File: src/rtl/i2c_target.sv
// rtl/i2c_target.sv - I2C register-pointer target with oversampled SCL/SDA and open-drain SDA
// Optional I2C_TARGET_FILTER_EN adds a 3-sample majority filter on both synchronized lines.
module i2c_target #(
  parameter logic [6:0]  TARGET_ADDR = 7'h50,
  parameter int unsigned ADDR_W      = 4
) (
  input  logic              clk_4MHz,
  input  logic              rst_n,
  input  logic              scl_i,
  input  logic              sda_i,
  output logic              sda_oe,
  output logic [ADDR_W-1:0] reg_addr,
  output logic [7:0]        reg_wdata,
  output logic              reg_we,
  input  logic [7:0]        reg_rdata,
  output logic              busy
);

  typedef enum logic [3:0] {
    IDLE, ADDR, ADDR_ACK, PTR, WACK, WDATA, RDATA, RACK, IGNORE
  } state_t;

  state_t            state_q, state_d;
  logic [1:0]        scl_sync_q, sda_sync_q;
  logic              scl_f, sda_f;
  logic              scl_prev_q, sda_prev_q;
  logic              rise, fall, start_c, stop_c;
  logic [3:0]        cnt_q, cnt_d;
  logic [7:0]        shift_q, shift_d, byte_in;
  logic [ADDR_W-1:0] ptr_q, ptr_d;
  logic              oe_q, oe_d, we_q, we_d, busy_q, busy_d, rw_q, rw_d;
  logic [7:0]        wdata_q, wdata_d;

  // Idle bus is high, so synchronizers reset to 1 to avoid a false edge after reset.
  always_ff @(posedge clk_4MHz or negedge rst_n) begin
    if (!rst_n) begin
      scl_sync_q <= 2'b11;
      sda_sync_q <= 2'b11;
    end else begin
      scl_sync_q <= {scl_sync_q[0], scl_i};
      sda_sync_q <= {sda_sync_q[0], sda_i};
    end
  end

`ifdef I2C_TARGET_FILTER_EN
  logic [1:0] scl_hist_q, sda_hist_q;
  logic       scl_maj_q, sda_maj_q;

  always_ff @(posedge clk_4MHz or negedge rst_n) begin
    if (!rst_n) begin
      scl_hist_q <= 2'b11;
      sda_hist_q <= 2'b11;
      scl_maj_q  <= 1'b1;
      sda_maj_q  <= 1'b1;
    end else begin
      scl_hist_q <= {scl_hist_q[0], scl_sync_q[1]};
      sda_hist_q <= {sda_hist_q[0], sda_sync_q[1]};
      scl_maj_q  <= (scl_sync_q[1] & scl_hist_q[0]) | (scl_sync_q[1] & scl_hist_q[1]) |
                    (scl_hist_q[0] & scl_hist_q[1]);
      sda_maj_q  <= (sda_sync_q[1] & sda_hist_q[0]) | (sda_sync_q[1] & sda_hist_q[1]) |
                    (sda_hist_q[0] & sda_hist_q[1]);
    end
  end

  assign scl_f = scl_maj_q;
  assign sda_f = sda_maj_q;
`else
  assign scl_f = scl_sync_q[1];
  assign sda_f = sda_sync_q[1];
`endif

  assign rise    = scl_f & ~scl_prev_q;
  assign fall    = ~scl_f & scl_prev_q;
  assign start_c = scl_f & scl_prev_q & sda_prev_q & ~sda_f;
  assign stop_c  = scl_f & scl_prev_q & ~sda_prev_q & sda_f;

  always_ff @(posedge clk_4MHz or negedge rst_n) begin
    if (!rst_n) begin
      scl_prev_q <= 1'b1;
      sda_prev_q <= 1'b1;
      state_q    <= IDLE;
      cnt_q      <= 4'd0;
      shift_q    <= 8'h00;
      ptr_q      <= '0;
      oe_q       <= 1'b0;
      we_q       <= 1'b0;
      wdata_q    <= 8'h00;
      busy_q     <= 1'b0;
      rw_q       <= 1'b0;
    end else begin
      scl_prev_q <= scl_f;
      sda_prev_q <= sda_f;
      state_q    <= state_d;
      cnt_q      <= cnt_d;
      shift_q    <= shift_d;
      ptr_q      <= ptr_d;
      oe_q       <= oe_d;
      we_q       <= we_d;
      wdata_q    <= wdata_d;
      busy_q     <= busy_d;
      rw_q       <= rw_d;
    end
  end

  // ACK states use oe_q as their phase: first fall starts the ACK, second fall ends it.
  always_comb begin
    state_d = state_q;
    cnt_d   = cnt_q;
    shift_d = shift_q;
    ptr_d   = ptr_q;
    oe_d    = oe_q;
    we_d    = 1'b0;
    wdata_d = wdata_q;
    busy_d  = busy_q;
    rw_d    = rw_q;
    byte_in = {shift_q[6:0], sda_f};
    if (we_q) ptr_d = ptr_q + ADDR_W'(1);
    if (stop_c) begin
      state_d = IDLE;
      oe_d    = 1'b0;
      busy_d  = 1'b0;
    end else if (start_c) begin
      state_d = ADDR;
      cnt_d   = 4'd0;
      oe_d    = 1'b0;
    end else begin
      unique case (state_q)
        ADDR: if (rise) begin
          shift_d = byte_in;
          cnt_d   = cnt_q + 4'd1;
          if (cnt_q == 4'd7) begin
            if (shift_q[6:0] == TARGET_ADDR) begin
              busy_d  = 1'b1;
              rw_d    = sda_f;
              state_d = ADDR_ACK;
            end else begin
              state_d = IGNORE;
            end
          end
        end
        ADDR_ACK: if (fall) begin
          if (!oe_q) begin
            oe_d = 1'b1;
          end else if (rw_q) begin
            oe_d    = ~reg_rdata[7];
            shift_d = {reg_rdata[6:0], 1'b0};
            cnt_d   = 4'd1;
            state_d = RDATA;
          end else begin
            oe_d    = 1'b0;
            cnt_d   = 4'd0;
            state_d = PTR;
          end
        end
        PTR: if (rise) begin
          shift_d = byte_in;
          cnt_d   = cnt_q + 4'd1;
          if (cnt_q == 4'd7) begin
            ptr_d   = byte_in[ADDR_W-1:0];
            state_d = WACK;
          end
        end
        WACK: if (fall) begin
          if (!oe_q) begin
            oe_d = 1'b1;
          end else begin
            oe_d    = 1'b0;
            cnt_d   = 4'd0;
            state_d = WDATA;
          end
        end
        WDATA: if (rise) begin
          shift_d = byte_in;
          cnt_d   = cnt_q + 4'd1;
          if (cnt_q == 4'd7) begin
            we_d    = 1'b1;
            wdata_d = byte_in;
            state_d = WACK;
          end
        end
        RDATA: if (fall) begin
          if (cnt_q == 4'd8) begin
            oe_d    = 1'b0;
            state_d = RACK;
          end else begin
            oe_d    = ~shift_q[7];
            shift_d = {shift_q[6:0], 1'b0};
            cnt_d   = cnt_q + 4'd1;
          end
        end
        // Entered on a fall, so the next fall always follows the master's ACK rise.
        RACK: if (rise) begin
          if (sda_f) state_d = IGNORE;
          else       ptr_d   = ptr_q + ADDR_W'(1);
        end else if (fall) begin
          oe_d    = ~reg_rdata[7];
          shift_d = {reg_rdata[6:0], 1'b0};
          cnt_d   = 4'd1;
          state_d = RDATA;
        end
        default: ;
      endcase
    end
  end

  assign sda_oe    = oe_q;
  assign reg_addr  = ptr_q;
  assign reg_wdata = wdata_q;
  assign reg_we    = we_q;
  assign busy      = busy_q;

endmodule

File: config.mk
export PLATFORM = asap7
export DESIGN_NAME = i2c_target
export DESIGN_NICKNAME = d
export VERILOG_FILES = /design/src/rtl/i2c_target.sv
export SDC_FILE = /design/constraint.sdc
export NUM_CORES = 1
export LEC_CHECK = 0
export ABC_CLOCK_PERIOD_IN_PS = 460
export BUFFER_PORTS_ARGS = -buffer_cell BUFx2_ASAP7_75t_R
export CAP_MARGIN = 20
export CORE_ASPECT_RATIO = 0.8
export CORE_UTILIZATION = 55
export CORNER = TC
export CTS_CLUSTER_DIAMETER = 40
export DETAILED_ROUTE_END_ITERATION = 8
export GPL_TIMING_DRIVEN = 0
export PLACE_DENSITY = 0.77
export SYNTH_ARGS = -nofsm -noshare
export SYNTH_HDL_FRONTEND = slang
export SYNTH_SLANG_ARGS = --single-unit
File: constraint.sdc
# times in ps, capacitances in fF
create_clock -name clk_4MHz -period 460 [get_ports clk_4MHz]
set_clock_uncertainty 10 [all_clocks]
set_input_delay 115 -clock clk_4MHz [delete_from_list [all_inputs] [get_ports clk_4MHz]]
set_output_delay 115 -clock clk_4MHz [all_outputs]
set_load 5 [all_outputs]
======== Yosys cells after proc, flatten, opt, wreduce, memory -nomap -nowiden ========
Cells that the tools add are included.
word-level totals
  word-level logic and storage cells ...... 159
  memories kept ........................... 0
  register bits ........................... 38
  input bits .............................. 12
  bits in writable memories ............... 0
  bits in read-only memories .............. 0
  bits in latches ......................... 0
  output and inout bits ................... 15
cells by class
  equality and inequality tests ........... 42
  $mul .................................... 0
  reduce and logical (&&, ||, !) cells .... 17
  $lt $le $gt $ge ......................... 0
  shifts and indexed selects .............. 0
  add/sub/neg operators ................... 2
  multiplexer cells ....................... 70
  divide/modulo/power cells ............... 0
  bitwise operators ....................... 15
operator list
  kind                                                              number
  4-bit two-way mux                                                 33
  8-bit two-way mux                                                 8
  4-bit != test (second input constant)                             10
  8-bit case mux with 4 select lines                                1
  3-bit != test (second input constant)                             8
  4-bit case mux with 6 select lines                                1
  1-bit two-way mux                                                 23
  11-bit AND reduction                                              2
  4-bit by 3-bit == test with 1-bit output (second input constant)  5
  4-bit case mux with 5 select lines                                1
  2-bit != test (second input constant)                             7
  13-bit AND reduction                                              1
  6-bit AND reduction                                               2
  6-bit nonzero test                                                2
  5-bit != test (second input constant)                             2
  5-bit AND reduction                                               2
  4-bit by 1-bit adder with 4-bit output (second input constant)    2
  4-bit by 2-bit == test with 1-bit output (second input constant)  2
  4-bit by 1-bit != test with 1-bit output (second input constant)  2
  1-bit inverter                                                    8
  4-bit case mux with 2 select lines                                1
  2-bit nonzero test                                                4
  8-bit nonzero test                                                1
  1-bit AND                                                         7
  10 further kinds                                                  11

======== Logic depth before layout (Yosys ltp) ========
Gate-level depths: netlist of run 1.
  depth after elaboration ................. 7
  depth in mapped cells ................... 9
  gate-level depth less buffers ........... 6

======== Worst setup path after synthesis of run 1 ========
No wires, ideal clock.
  path type ............................... reg-to-reg
  start point ............................. reg cnt_q[1]
  end point ............................... reg state_q[1]
  slack ................................... 132.6 ps
  data arrival time ....................... 289.5 ps
  required time ........................... 422.1 ps
  period minus slack after synthesis ...... 327.4 ps
  setup time .............................. 27.9 ps
  cell stages (with the launch flop) ...... 7
  path through ............................ DFFASRHQNx1 -> OR3x1 -> OR4x2 -> AND3x1 -> OR4x1 -> OR3x2 -> OAI22x1
between the ends
  cells in the longest elaborated chain, start to end .. 3
  elaborated cells on any way between the ends .. 6
  classes of those cells .................. eq/ne (5); reduce/logical (1)
ends and longest elaborated chain
  item                                                                                 line  text
  from (decl)                                                                          28    logic [3:0] cnt_q, cnt_d;
  from (signal assigned)                                                               94    cnt_q <= cnt_d;
  4-bit == test or 4-bit by 3-bit == test with 1-bit output (tied branches)            -
  4-bit != test (no line) or 4-bit by 1-bit != test with 1-bit output (tied branches)  -
  13-bit AND reduction (no line) *                                                     -
  to (signal assigned)                                                                 93    state_q <= state_d;
  to (decl)                                                                            23    state_t state_q, state_d;
Every way passes the cells marked *; elsewhere a longest branch is shown, timed or not.
A chain may end at the register's enable or synchronous reset.

======== Final worst setup path of run 1 ========
Same ends and word-level chain as after synthesis.

==> results by group, run 1 <==
Detailed routing
  • Total wire length: 687 um
  • Residual DRC count: 0
  • Via count of the routed design: 2,724
  • Wirelength per Cell: 1.75 um
  • Antenna Nets Post-Route: 0
  • Post-DR vias/cell: 6.93
  • Number of DRC markers in iteration 0: 69
  • Number of iterations in the first detailed-routing pass: 4

Synthesis
  • Seq/Total Area, Yosys: 39.7%
  • Number of different library cells in the post-synthesis netlist: 42
  • Largest area contributor in the netlist: DFFASRHQNx1
  • Synthesized cell area: 36.3 um^2
  • Number of register bits inferred by synthesis: 38
  • Proportion of synthesized flip-flops having asynchronous set or reset: 100%
  • Cell count after synthesis: 270
  • Number of warnings printed during yosys synthesis: 1
  • Syn_area_per_cell: 0.134 um^2
  • Area share of the leading cell type in the synthesized netlist: 39.7%
  • Synth area leaders: DFFASRHQNx1 (40%), NAND2x1 (7.2%), AO21x1 (6.3%), OA21x2 (5.6%), NOR2x1 (4.3%)
  • Most used flip-flop cell after synthesis: DFFASRHQNx1

Floorplan
  • Initial Utilization: 57.3%
  • Area of the core: 63.3 um^2
  • I/O Pins: 27
  • Total Die Area: 103 um^2
  • Rows: 26
  • Vertical die dimension: 9.27 um
  • Die width: 11.1 um

STA
  • Final min period: 350 ps
  • Max transition margin: 44.9%
  • Total setup violations reported at the end of the flow: 0
  • Number of slew-limit violations in the final report: 0
  • Highest clock rate: 2.86 GHz
  • Final Hold Fails: 0
  • Slew of the pin with the lowest slew margin: 176 ps
  • Unrepaired setup endpoints after global routing: false
  • Setup total negative slack: 0 ps
  • Final clock period utilization by the worst path: 76.1%

Run status
  • Outcome: complete, no violations

Layout
  • Total Nets Final: 352
  • Post-synthesis to final-layout area growth: 16.1%
  • Count of non-filler cells in the finished layout: 393
  • Share of layout cells above drive strength 1: 31.1%
  • Post-layout instance area: 42.2 um^2
  • Commonest cells after routing, fill and taps aside: DFFASRHQNx1 (38), TIEHIx1 (38), BUFx2 (34)
  • Count of inserted antenna diode cells: 0

Clocking
  • Worst-path clk slew: 37 ps
  • H-Tree Depth: 2
  • Cts repair resizes: 0
  • Worst-Skew Late Latency: 55 ps
  • Root buffer cell: BUFx2
  • Total clock buffers created by CTS: 5
  • Buffer depth of the longest clock path: 2
  • CTS tree: done
  • Num Clock Sinks: 38
  • Count of buffers added by post-CTS timing repair for setup: 0
  • CTS Hold Buffers Added: 0

Global route
  • Global-route wire length before repair: 1130 um
  • Residual overflow from global routing: 0
  • Global routing usage summed across all routing layers: 8.38%
  • Largest net degree at the start of global routing: 39
  • Via count of the first global-routing pass: 2,425

Place
  • HPWL after DPL: 522 um
  • Placer Congestion: 0.600
  • Post-Place Cells: 385
  • Cell area reported after detailed placement: 41.3 um^2
  • Port Buffer Count: 26

Critical path
  • Setup Crit Path Kind: reg -> reg
  • Required time of the critical path: 486 ps
  • Endpoint class of the critical path: flip-flop
  • Highest net fanout along the worst path: 6
  • Data arrival time at the worst-slack endpoint: 376 ps
  • CP Launch Type: flip-flop

Power
  • Overall power consumption: 510 uW
  • Cell Pwr Density: 12,100 mW/mm^2
  • Leak: 31.0 nW
  • Largest vdd supply drop: 3.44 mV

Min path
  • Path type of the worst min-delay path: reg -> reg

Run
  • Reported max-cap violation count: 0
flip-flops by register name, indices dropped and copies added (netlist names), 2 cells and up:
| name | cells |
|---|---|
| scl_sync_q | 2 |
| reg_wdata | 8 |
| cnt_q | 4 |
| shift_q | 8 |
| reg_addr | 4 |
| sda_sync_q | 2 |
| state_q | 4 |
through the flow:
| step | setup WS [ps] | hold WS, ps | util, % |
|---|---|---|---|
| after floorplan | 133 | 36.6 | - |
| after global placement | 116 | 37.1 | 65.3 |
| after detailed placement | 116 | 37.5 | 65.3 |
| after CTS | 111 | 35.4 | 66.6 |
| after global routing | 101 | 37.2 | 66.6 |
| final | 110 | 35.2 | 66.6 |
cells in the mapped netlist (all sizes together) (5+ instances only):
| cell | instances |
|---|---|
| DFFASRHQN | 38 |
| OAI21 | 6 |
| OA21 | 20 |
| NOR2 | 18 |
| INV | 34 |
| OR3 | 9 |
| NAND2 | 31 |
| AO32 | 5 |
| BUF | 14 |
| OR4 | 6 |
| AND3 | 9 |
| OA211 | 8 |
| AND2 | 9 |
| AO221 | 5 |
| AO21 | 26 |
area by class of cell:
cell class | instances | area, um^2
Fill cell | 368 | 21.1
Multi-Input combinational cell | 183 | 18.8
Sequential cell | 38 | 14.4
Timing Repair Buffer | 26 | 1.90
Tie cell | 38 | 1.66
Inverter | 34 | 1.55
Tap cell | 52 | 1.52
Buffer | 14 | 1.47
Clock buffer | 7 | 0.744
Clock inverter | 1 | 0.0875
final timing paths:
| path | startpoint | end | slack (ps) | depth (start not counted) |
|---|---|---|---|---|
| hold reg to reg | scl_sync_q[0]$_DFF_PN1_ | scl_sync_q[1]$_DFF_PN1_ | 35 | 1 |
| setup reg to reg | cnt_q[1]$_DFFE_PN0P_ | state_q[1]$_DFFE_PN0P_ | 110 | 6 |
| hold / removal | scl_sync_q[0]$_DFF_PN1_ | scl_sync_q[1]$_DFF_PN1_ | 35 | 1 |
| max in group asynchronous | rst_n | sda_prev_q$_DFF_PN1_ | 283 | 1 |
| min in group asynchronous | rst_n | shift_q[5]$_DFFE_PN0P_ | 77 | 1 |
| setup / recovery | cnt_q[1]$_DFFE_PN0P_ | state_q[1]$_DFFE_PN0P_ | 110 | 6 |
kinds of logic (layout without fill, tap and decap cells):
group | Yosys count | after routing | synth area share [%]
adder cells (fa/ha/maj) | 1 | 1 | 0.361
buffers and inverters | 48 | 82 | 8.31
XOR/XNOR | 5 | 5 | 2.21
flip-flops | 38 | 38 | 39.7
AND/OR/NAND/NOR | 93 | 93 | 23.6
AO/OA/AOI/OAI | 84 | 84 | 25.7
other | 1 | 38 | 0.120
metal layers:
layer,GRT usage (%),vias up,wire length [um]
M1,-,1038,-
M2,20.4,1460,266
M3,14.9,200,317
M4,3.57,26,86
M5,2.33,0,17
M6,0,0,0
M7,0,-,0
where the power goes:
group,internal (mW),switching [mW]
Clock,0.0284,0.0342
Sequential,0.111,0.0312
Combinational,0.145,0.160
critical path: stages, from the launching register on:
cell	delay (ps)
DFFASRHQNx1	83
OR3x1	44
OR4x2	58
AND3x1	21
OR4x1	48
OR3x2	47
OAI22x1	18
No activity file was read; power rests on OpenSTA's default activity.
==> run 2, diff against run 1 <==
==> config.mk (replaced) <==
export PLATFORM = asap7
export DESIGN_NAME = i2c_target
export DESIGN_NICKNAME = d
export VERILOG_FILES = /design/src/rtl/i2c_target.sv
export SDC_FILE = /design/constraint.sdc
export NUM_CORES = 1
export LEC_CHECK = 0
export ABC_AREA = 1
export ABC_CLOCK_PERIOD_IN_PS = 290
export BUFFER_PORTS_ARGS = -buffer_cell BUFx2_ASAP7_75t_R
export CAP_MARGIN = 20
export CORE_ASPECT_RATIO = 0.8
export CORE_UTILIZATION = 54
export CORNER = TC
export CTS_CLUSTER_DIAMETER = 40
export DETAILED_ROUTE_END_ITERATION = 8
export GPL_TIMING_DRIVEN = 0
export PLACE_DENSITY = 0.78
export SYNTH_ARGS = -nofsm -noshare
export SYNTH_HDL_FRONTEND = slang
export SYNTH_SLANG_ARGS = --single-unit
==> constraint.sdc (replaced) <==
# times in ps, capacitances in fF
create_clock -name clk_4MHz -period 290 [get_ports clk_4MHz]
set_clock_uncertainty 10 [all_clocks]
set_input_delay 72.5 -clock clk_4MHz [delete_from_list [all_inputs] [get_ports clk_4MHz]]
set_output_delay 72.5 -clock clk_4MHz [all_outputs]
set_load 5 [all_outputs]
==> run 2 against run 1 <==
  * The run now ends with negative setup slack unresolved
  * Sequential power up 61%
  * Die area increased by 7.6%
  * Count of clock-buffer cells in the layout up 1
  * Sequential cell count stayed put
  * Combinational power rose to 2.6 times the previous value
  * Worst setup slack worse by 120 ps
  * Critical path type unchanged
==> results by group, run 2 <==
Place
  • Cell area reported after detailed placement: 44.4 um^2 (+7.5%)
  • Post-Place Cells: 424 (+10%)
  • HPWL after DPL: 543 um (+3.9%)
  • Port Buffer Count: 26 (unchanged)
  • Placer Congestion: 0.592 (-1.4%)

Layout
  • Commonest cells after routing, fill and taps aside: INVx1 (42), OAI21x1 (40), BUFx3 (39)
  • Post-synthesis to final-layout area growth: 28.7%
  • Total Nets Final: 431 (+22%)
  • Share of layout cells above drive strength 1: 35.2% (+4.2 points)
  • Number of fill cells in the layout: 367 (-0.27%)
  • Sequential cell area in the final layout: 14.4 um^2 (unchanged)
  • Count of non-filler cells in the finished layout: 474 (+21%)
  • Area of the multi-input gates: 22.5 um^2 (+19%)
  • Most common cell after layout, fill and taps aside: INVx1
  • Post-layout instance area: 50.3 um^2 (+19%)
  • Count of inserted antenna diode cells: 0 (unchanged)

Power
  • Leak: 39.2 nW (+26%)
  • Cell Pwr Density: 22,200 mW/mm^2 (+83%)
  • Largest vdd supply drop: 7.75 mV (+120%)

Min path
  • Min-delay src: sda_i
  • Worst Hold Path EP: sda_sync_q[0]$_DFF_PN1_
  • Number of instances on the worst hold path: 1 (unchanged)
  • Path type of the worst min-delay path: in -> reg

Synthesis
  • Most frequent cell after synthesis: INVx1
  • Most used flip-flop cell after synthesis: DFFASRHQNx1
  • Synth area leaders: DFFASRHQNx1 (37%), OAI21x1 (12%), NAND2x1 (8.3%), NOR2x1 (8.1%), AO21x1 (5.8%)
  • Cell count after synthesis: 307 (+14%)
  • Area share of the leading cell type in the synthesized netlist: 36.9% (-2.8 points)
  • Number of register bits inferred by synthesis: 38 (unchanged)
  • Number of warnings printed during yosys synthesis: 1 (unchanged)
  • Number of different library cells in the post-synthesis netlist: 30 (-29%)
  • Proportion of synthesized flip-flops having asynchronous set or reset: 100% (unchanged)
  • Seq/Total Area, Yosys: 36.9% (-2.8 points)
  • Commonest cells in the netlist: INVx1 (50), OAI21x1 (40), DFFASRHQNx1 (38)
  • Syn_area_per_cell: 0.127 um^2 (-5.4%)
  • Largest area contributor in the netlist: DFFASRHQNx1
  • Synthesized cell area: 39.1 um^2 (+7.6%)

Floorplan
  • Initial Utilization: 56.7% (-0.65 points)
  • I/O Pins: 27 (unchanged)
  • Area of the core: 68.9 um^2 (+8.8%)
  • Die width: 11.5 um (+3.8%)
  • Vertical die dimension: 9.61 um (+3.7%)
  • Rows: 27 (+3.8%)
  • Total Die Area: 111 um^2 (+7.6%)

STA
  • Max transition margin: 46.1% (+1.3 points)
  • Number of slew-limit violations in the final report: 0 (unchanged)
  • Final worst slack: -12.1 ps (-122 ps)
  • Unrepaired setup endpoints after global routing: true
  • Final clock period utilization by the worst path: 104% (+28 points)
  • Highest clock rate: 3.31 GHz (+16%)
  • Total setup violations reported at the end of the flow: 16 (+16)
  • Slew of the pin with the lowest slew margin: 172 ps (-4.01 ps)
  • Final min period: 302 ps (-48.1 ps)
  • Setup total negative slack: -129 ps (-129 ps)
  • Final Hold Fails: 0 (unchanged)

Critical path
  • R2r worst-path depth: 8 (+2)
  • CP Launch Type: flip-flop
  • Endpoint class of the critical path: flip-flop
  • Endpoint of the worst register-to-register path: cnt_q[1]$_DFFE_PN0P_
  • Register-to-register setup slack: -12 ps (-122 ps)
  • Required time of the critical path: 315 ps (-170 ps)
  • Data arrival time at the worst-slack endpoint: 327 ps (-48 ps)
  • Worst flop-to-flop path startpoint: state_q[3]$_DFFE_PN0P_
  • Setup Crit Path Kind: reg -> reg
  • Highest net fanout along the worst path: 5 (-1)

Clocking
  • Num Clock Sinks: 38 (unchanged)
  • Total clock buffers created by CTS: 5 (unchanged)
  • CTS tree: done
  • H-Tree Depth: 2 (unchanged)
  • Root buffer cell: BUFx2
  • Buffer depth of the longest clock path: 2 (unchanged)
  • Worst-Skew Late Latency: 53 ps (about the same)
  • Worst-path clk slew: 35 ps (about the same)

Run status
  • Outcome: complete, but fails checks
  • Violated checks: negative setup slack

Detailed routing
  • Routed length on M4: 55 um (-36%)
  • Wirelength per Cell: 1.58 um (-9.8%)
  • Total wire length: 747 um (+8.7%)
  • Residual DRC count: 0 (unchanged)
  • M3 routed wirelength: 381 um (+20%)
  • Via count of the routed design: 2,921 (+7.2%)
  • Number of iterations in the first detailed-routing pass: 3 (-1)
  • Number of DRC markers in iteration 0: 20 (-71%)
  • M2 wire length: 291 um (+9.4%)
  • Post-DR vias/cell: 6.16 (-11%)
  • Antenna Nets Post-Route: 0 (unchanged)

Global route
  • Largest net degree at the start of global routing: 39 (unchanged)
  • Residual overflow from global routing: 0 (unchanged)
  • Via count of the first global-routing pass: 2,755 (+14%)
  • Global routing usage summed across all routing layers: 8.62% (+0.24 points)
  • Global-route wire length before repair: 1250 um (+11%)

Run
  • Reported max-cap violation count: 0 (unchanged)
[run 2: cell count changes in the layout (fill, tap and decap cells not counted), sizes merged, moves of 8 or more]
cell | before | now
OA21 | 20 | 10
AOI21 | 4 | 14
NOR2 | 18 | 38
BUF | 47 | 82
OAI21 | 6 | 40
INV | 35 | 58
NAND2 | 31 | 40
OA211 | 8 | 0
[run 2: report_power, final]
group          total, mW  internal, mW  switching [mW]
registers          0.230         0.189          0.0409
clock network     0.0972        0.0468          0.0504
logic              0.787         0.338           0.449
total               1.11         0.574           0.540
[run 2: through the flow]
step | hold slack (ps) | power, mW | utilization, % | setup slack [ps]
global route | -0.0875 | 1.15 | 73.0 | -19.2
detailed placement | 37.7 | 0.875 | 64.5 | -59.9
floorplan | 35.8 | 0.804 | - | -37.4
global placement | 36.8 | 0.869 | 64.5 | -59.0
finish | 3.53 | 1.11 | 73.0 | -12.1
CTS | 1.91 | 1.07 | 70.5 | -14.6
[run 2: area by class of cell]
cell class	instances	area share, %
plain buffers	4	0.783
clock buffers	8	1.62
inverters	58	5.80
multi-input cells	204	44.7
flip-flops and latches	38	28.7
well taps	54	3.13
tie cells	38	3.31
repair buffers	70	12.0
[run 2: repair_timing]
action	in CTS	in global routing
setup buffers	28	14
setup endpoints to repair	27	19
pin swaps	18	27
gates cloned	0	1
hold endpoints to repair	0	1
hold buffers	0	1
gates resized for setup	20	13
[run 2: critical path, stage by stage, from the launching register on]
cell and delay, ps:
DFFASRHQNx1 78, BUFx3 29, INVx4 7, AOI211x1 35, BUFx3 33, NOR2x2 17, BUFx6f 23, OR4x1 34
AOI21x1 14
[run 2: how the worst max path moves through the flow]
stage	startpoint	depth (start not counted)	to	slack, ps
after detailed placement	state_q[1]$_DFFE_PN0P_	9	shift_q[0]$_DFFE_PN0P_	-60
final	state_q[3]$_DFFE_PN0P_	8	cnt_q[1]$_DFFE_PN0P_	-12
after global placement	state_q[1]$_DFFE_PN0P_	9	shift_q[0]$_DFFE_PN0P_	-59
after CTS	state_q[1]$_DFFE_PN0P_	8	shift_q[4]$_DFFE_PN0P_	-15
after floorplan	state_q[1]$_DFFE_PN0P_	9	shift_q[0]$_DFFE_PN0P_	-37
after global routing	state_q[2]$_DFFE_PN0P_	10	cnt_q[0]$_DFFE_PN0P_	-19
[run 2: layer usage]
metal  global-route usage, %  vias to the layer above  part of all wire (%)
M7                         0                        -                     0
M6                         0                        0                     0
M5                      2.20                        0                   2.4
M4                      2.04                       21                   7.4
M3                      17.4                      144                    51
M2                      20.2                     1599                    39
M1                         -                     1157                     -
[run 2: logic make-up after synthesis]
family                    Yosys count  share of synthesized area [%]
buffers and inverters              64                           8.59
AOI/OAI and AO/OA                  94                           26.3
other                               1                          0.112
and+or+nand+nor                   104                           25.6
xor gates and xnor gates            6                           2.46
DFF                                38                           36.9
==> run 3, diff against run 2 <==
--- a/config.mk
+++ b/config.mk
@@ -6,16 +6,16 @@
 export NUM_CORES = 1
 export LEC_CHECK = 0
 export ABC_AREA = 1
-export ABC_CLOCK_PERIOD_IN_PS = 290
+export ABC_CLOCK_PERIOD_IN_PS = 305
 export BUFFER_PORTS_ARGS = -buffer_cell BUFx2_ASAP7_75t_R
 export CAP_MARGIN = 20
 export CORE_ASPECT_RATIO = 0.8
-export CORE_UTILIZATION = 54
+export CORE_UTILIZATION = 55
 export CORNER = TC
 export CTS_CLUSTER_DIAMETER = 40
 export DETAILED_ROUTE_END_ITERATION = 8
 export GPL_TIMING_DRIVEN = 0
-export PLACE_DENSITY = 0.78
+export PLACE_DENSITY = 0.76
 export SYNTH_ARGS = -nofsm -noshare
 export SYNTH_HDL_FRONTEND = slang
 export SYNTH_SLANG_ARGS = --single-unit
==> constraint.sdc (replaced) <==
# times in ps, capacitances in fF
create_clock -name clk_4MHz -period 305 [get_ports clk_4MHz]
set_clock_uncertainty 10 [all_clocks]
set_input_delay 76.25 -clock clk_4MHz [delete_from_list [all_inputs] [get_ports clk_4MHz]]
set_output_delay 76.25 -clock clk_4MHz [all_outputs]
set_load 5 [all_outputs]
==> run 3 against run 2 <==
  * The run still ends with negative setup slack unresolved
  * Utilization barely moved
  * First-iteration DRC count grew 15%
  * Global-route usage rose by 0.054 points
  * Worst setup slack better by 11 ps
  * Highest routed layer unchanged
  * Critical path type unchanged
==> results by group, run 3 (synthesis results as in run 2) <==
Clocking
  • Root buffer cell: BUFx2
  • H-Tree Depth: 2 (unchanged)
  • Num Clock Sinks: 38 (unchanged)
  • CTS Hold Buffers Added: 0 (unchanged)
  • Worst-Skew Late Latency: 55 ps (about the same)
  • Worst-path clk slew: 38 ps (+3 ps)
  • Total clock buffers created by CTS: 5 (unchanged)
  • Buffer depth of the longest clock path: 2 (unchanged)
  • CTS tree: done

STA
  • Final min period: 306 ps (+3.74 ps)
  • Highest clock rate: 3.27 GHz (-1.2%)
  • Final clock period utilization by the worst path: 100% (-3.9 points)
  • Slew of the pin with the lowest slew margin: 178 ps (+5.30 ps)
  • Number of slew-limit violations in the final report: 0 (unchanged)
  • Final worst slack: -0.833 ps (+11.3 ps)
  • Final Hold Fails: 0 (unchanged)
  • Max transition margin: 44.5% (-1.7 points)
  • Unrepaired setup endpoints after global routing: true
  • Total setup violations reported at the end of the flow: 1 (-15)

Critical path
  • Data arrival time at the worst-slack endpoint: 332 ps (+5 ps)
  • Highest net fanout along the worst path: 5 (unchanged)
  • CP max stage delay: 87 ps (+9 ps)
  • Setup Crit Path Kind: reg -> reg
  • Endpoint class of the critical path: flip-flop
  • R2r worst-path depth: 10 (+2)
  • Worst flop-to-flop path startpoint: state_q[3]$_DFFE_PN0P_
  • Cell-by-cell listing of the critical path: NAND2x2 -> NOR2x2 -> NAND2x1 -> NAND2x1 -> BUFx3 -> OAI21x1 -> INVx2 -> NOR2x2 -> INVx2 -> OAI21x1
  • Register-to-register setup slack: -0.8 ps (+11 ps)
  • Cell at the slowest stage of the critical path: DFFASRHQNx1
  • Endpoint of the worst register-to-register path: cnt_q[0]$_DFFE_PN0P_
  • Required time of the critical path: 331 ps (+16 ps)
  • CP Launch Type: flip-flop

Power
  • Overall power consumption: 1.06 mW (-4.5%)
  • Cell Pwr Density: 21,400 mW/mm^2 (-3.4%)
  • Largest vdd supply drop: 5.88 mV (-24%)
  • Leak: 38.8 nW (-1.1%)

Floorplan
  • Rows: 27 (unchanged)
  • Vertical die dimension: 9.54 um (-0.72%)
  • Die width: 11.4 um (-0.76%)
  • I/O Pins: 27 (unchanged)
  • Initial Utilization: 57.4% (+0.66 points)
  • Area of the core: 68.1 um^2 (-1.1%)
  • Total Die Area: 109 um^2 (-1.5%)

Place
  • Post-place setup slack: -43.6 ps (+16.3 ps)
  • HPWL after DPL: 546 um (+0.63%)
  • Post-Place Cells: 424 (unchanged)
  • Port Buffer Count: 26 (unchanged)
  • Cell area reported after detailed placement: 44.2 um^2 (-0.62%)
  • Placer Congestion: 0.576 (-2.7%)

Layout
  • Total Nets Final: 423 (-1.9%)
  • Most common cell after layout, fill and taps aside: INVx1
  • Post-synthesis to final-layout area growth: 27.3%
  • Number of fill cells in the layout: 381 (+3.8%)
  • Post-layout instance area: 49.7 um^2 (-1.1%)
  • Share of layout cells above drive strength 1: 33.5% (-1.7 points)
  • Count of non-filler cells in the finished layout: 466 (-1.7%)
  • Commonest cells after routing, fill and taps aside: INVx1 (41), OAI21x1 (40), DFFASRHQNx1 (38), TIEHIx1 (38), NAND2x1 (33)
  • Count of inserted antenna diode cells: 0 (unchanged)

Detailed routing
  • Number of iterations in the first detailed-routing pass: 3 (unchanged)
  • Residual DRC count: 0 (unchanged)
  • Antenna Nets Post-Route: 0 (unchanged)
  • Post-DR vias/cell: 6.30 (+2.2%)
  • Via count of the routed design: 2,934 (+0.45%)
  • Wirelength per Cell: 1.57 um (-0.46%)
  • Number of DRC markers in iteration 0: 23 (+15%)
  • Total wire length: 731 um (-2.1%)

Global route
  • Largest net degree at the start of global routing: 39 (unchanged)
  • Global-route wire length before repair: 1240 um (-0.64%)
  • Global routing usage summed across all routing layers: 8.67% (+0.054 points)
  • Residual overflow from global routing: 0 (unchanged)
  • Via count of the first global-routing pass: 2,647 (-3.9%)

Min path
  • Worst Hold Path EP: sda_sync_q[0]$_DFF_PN1_
  • Min-delay src: sda_i
  • Number of instances on the worst hold path: 1 (unchanged)
  • Path type of the worst min-delay path: in -> reg

Run
  • Reported max-cap violation count: 0 (unchanged)

Run status
  • Outcome: complete, but fails checks
  • Violated checks: negative setup slack
-- run 3: worst max path at each step --
stage,end,slack [ps],cells past startpoint,start
after detailed placement,shift_q[0]$_DFFE_PN0P_,-44,9,state_q[1]$_DFFE_PN0P_
after global routing,cnt_q[0]$_DFFE_PN0P_,-10,10,state_q[3]$_DFFE_PN0P_
final,cnt_q[0]$_DFFE_PN0P_,-0.8,10,state_q[3]$_DFFE_PN0P_
after CTS,cnt_q[0]$_DFFE_PN0P_,0.09,10,state_q[2]$_DFFE_PN0P_
after floorplan,shift_q[0]$_DFFE_PN0P_,-22,9,state_q[1]$_DFFE_PN0P_
after global placement,shift_q[0]$_DFFE_PN0P_,-44,9,state_q[1]$_DFFE_PN0P_
-- run 3: metal layers --
layer | global-route usage [%] | up-vias | part of all wire [%] | wire length (um)
M1 | - | 1141 | - | -
M2 | 20.8 | 1602 | 39 | 287
M3 | 17.1 | 170 | 49 | 357
M4 | 2.20 | 21 | 9.7 | 71
M5 | 2.13 | 0 | 2.1 | 15
M6 | 0 | 0 | 0 | 0
M7 | 0 | - | 0 | 0
-- run 3: stage by stage --
stage / hold slack [ps] / TNS (ps) / util, %
finish: 5.58 / -0.833 / 73.0
global route: 1.26 / -89.2 / 73.0
CTS: 4.88 / 0 / 71.4
detailed placement: 37.4 / -548 / 64.8
global placement: 36.8 / -537 / 64.8
floorplan: 36.6 / -168 / -
-- run 3: area by class of cell --
type	count	area, um^2	area share, %
clock inverters	1	0.0875	0.176
multi-input cells	204	22.2	44.7
repair buffers	61	5.57	11.2
well taps	54	1.57	3.17
inverters	58	2.90	5.84
tie cells	38	1.66	3.34
flip-flops and latches	38	14.4	29.0
plain buffers	5	0.539	1.09
clock buffers	7	0.744	1.50
-- run 3: critical path, delay by kind of cell, from the launching register on --
kind            cells  cell delay (ps)
compound gates      2               31
buf+inv             3               44
flops               1               87
simple gates        5              113
-- run 3: where the power goes --
| group | switching [mW] | internal [mW] |
|---|---|---|
| clock network | 0.0517 | 0.0429 |
| logic | 0.423 | 0.326 |
| registers | 0.0406 | 0.180 |
-- run 3: what timing repair did --
item                                   4_1_cts  5_1_grt
pin swaps                                   21       24
gates resized for setup                     27       12
setup endpoints to repair                   24       19
endpoints found under the hold margin        0        0
setup buffers                               27        8
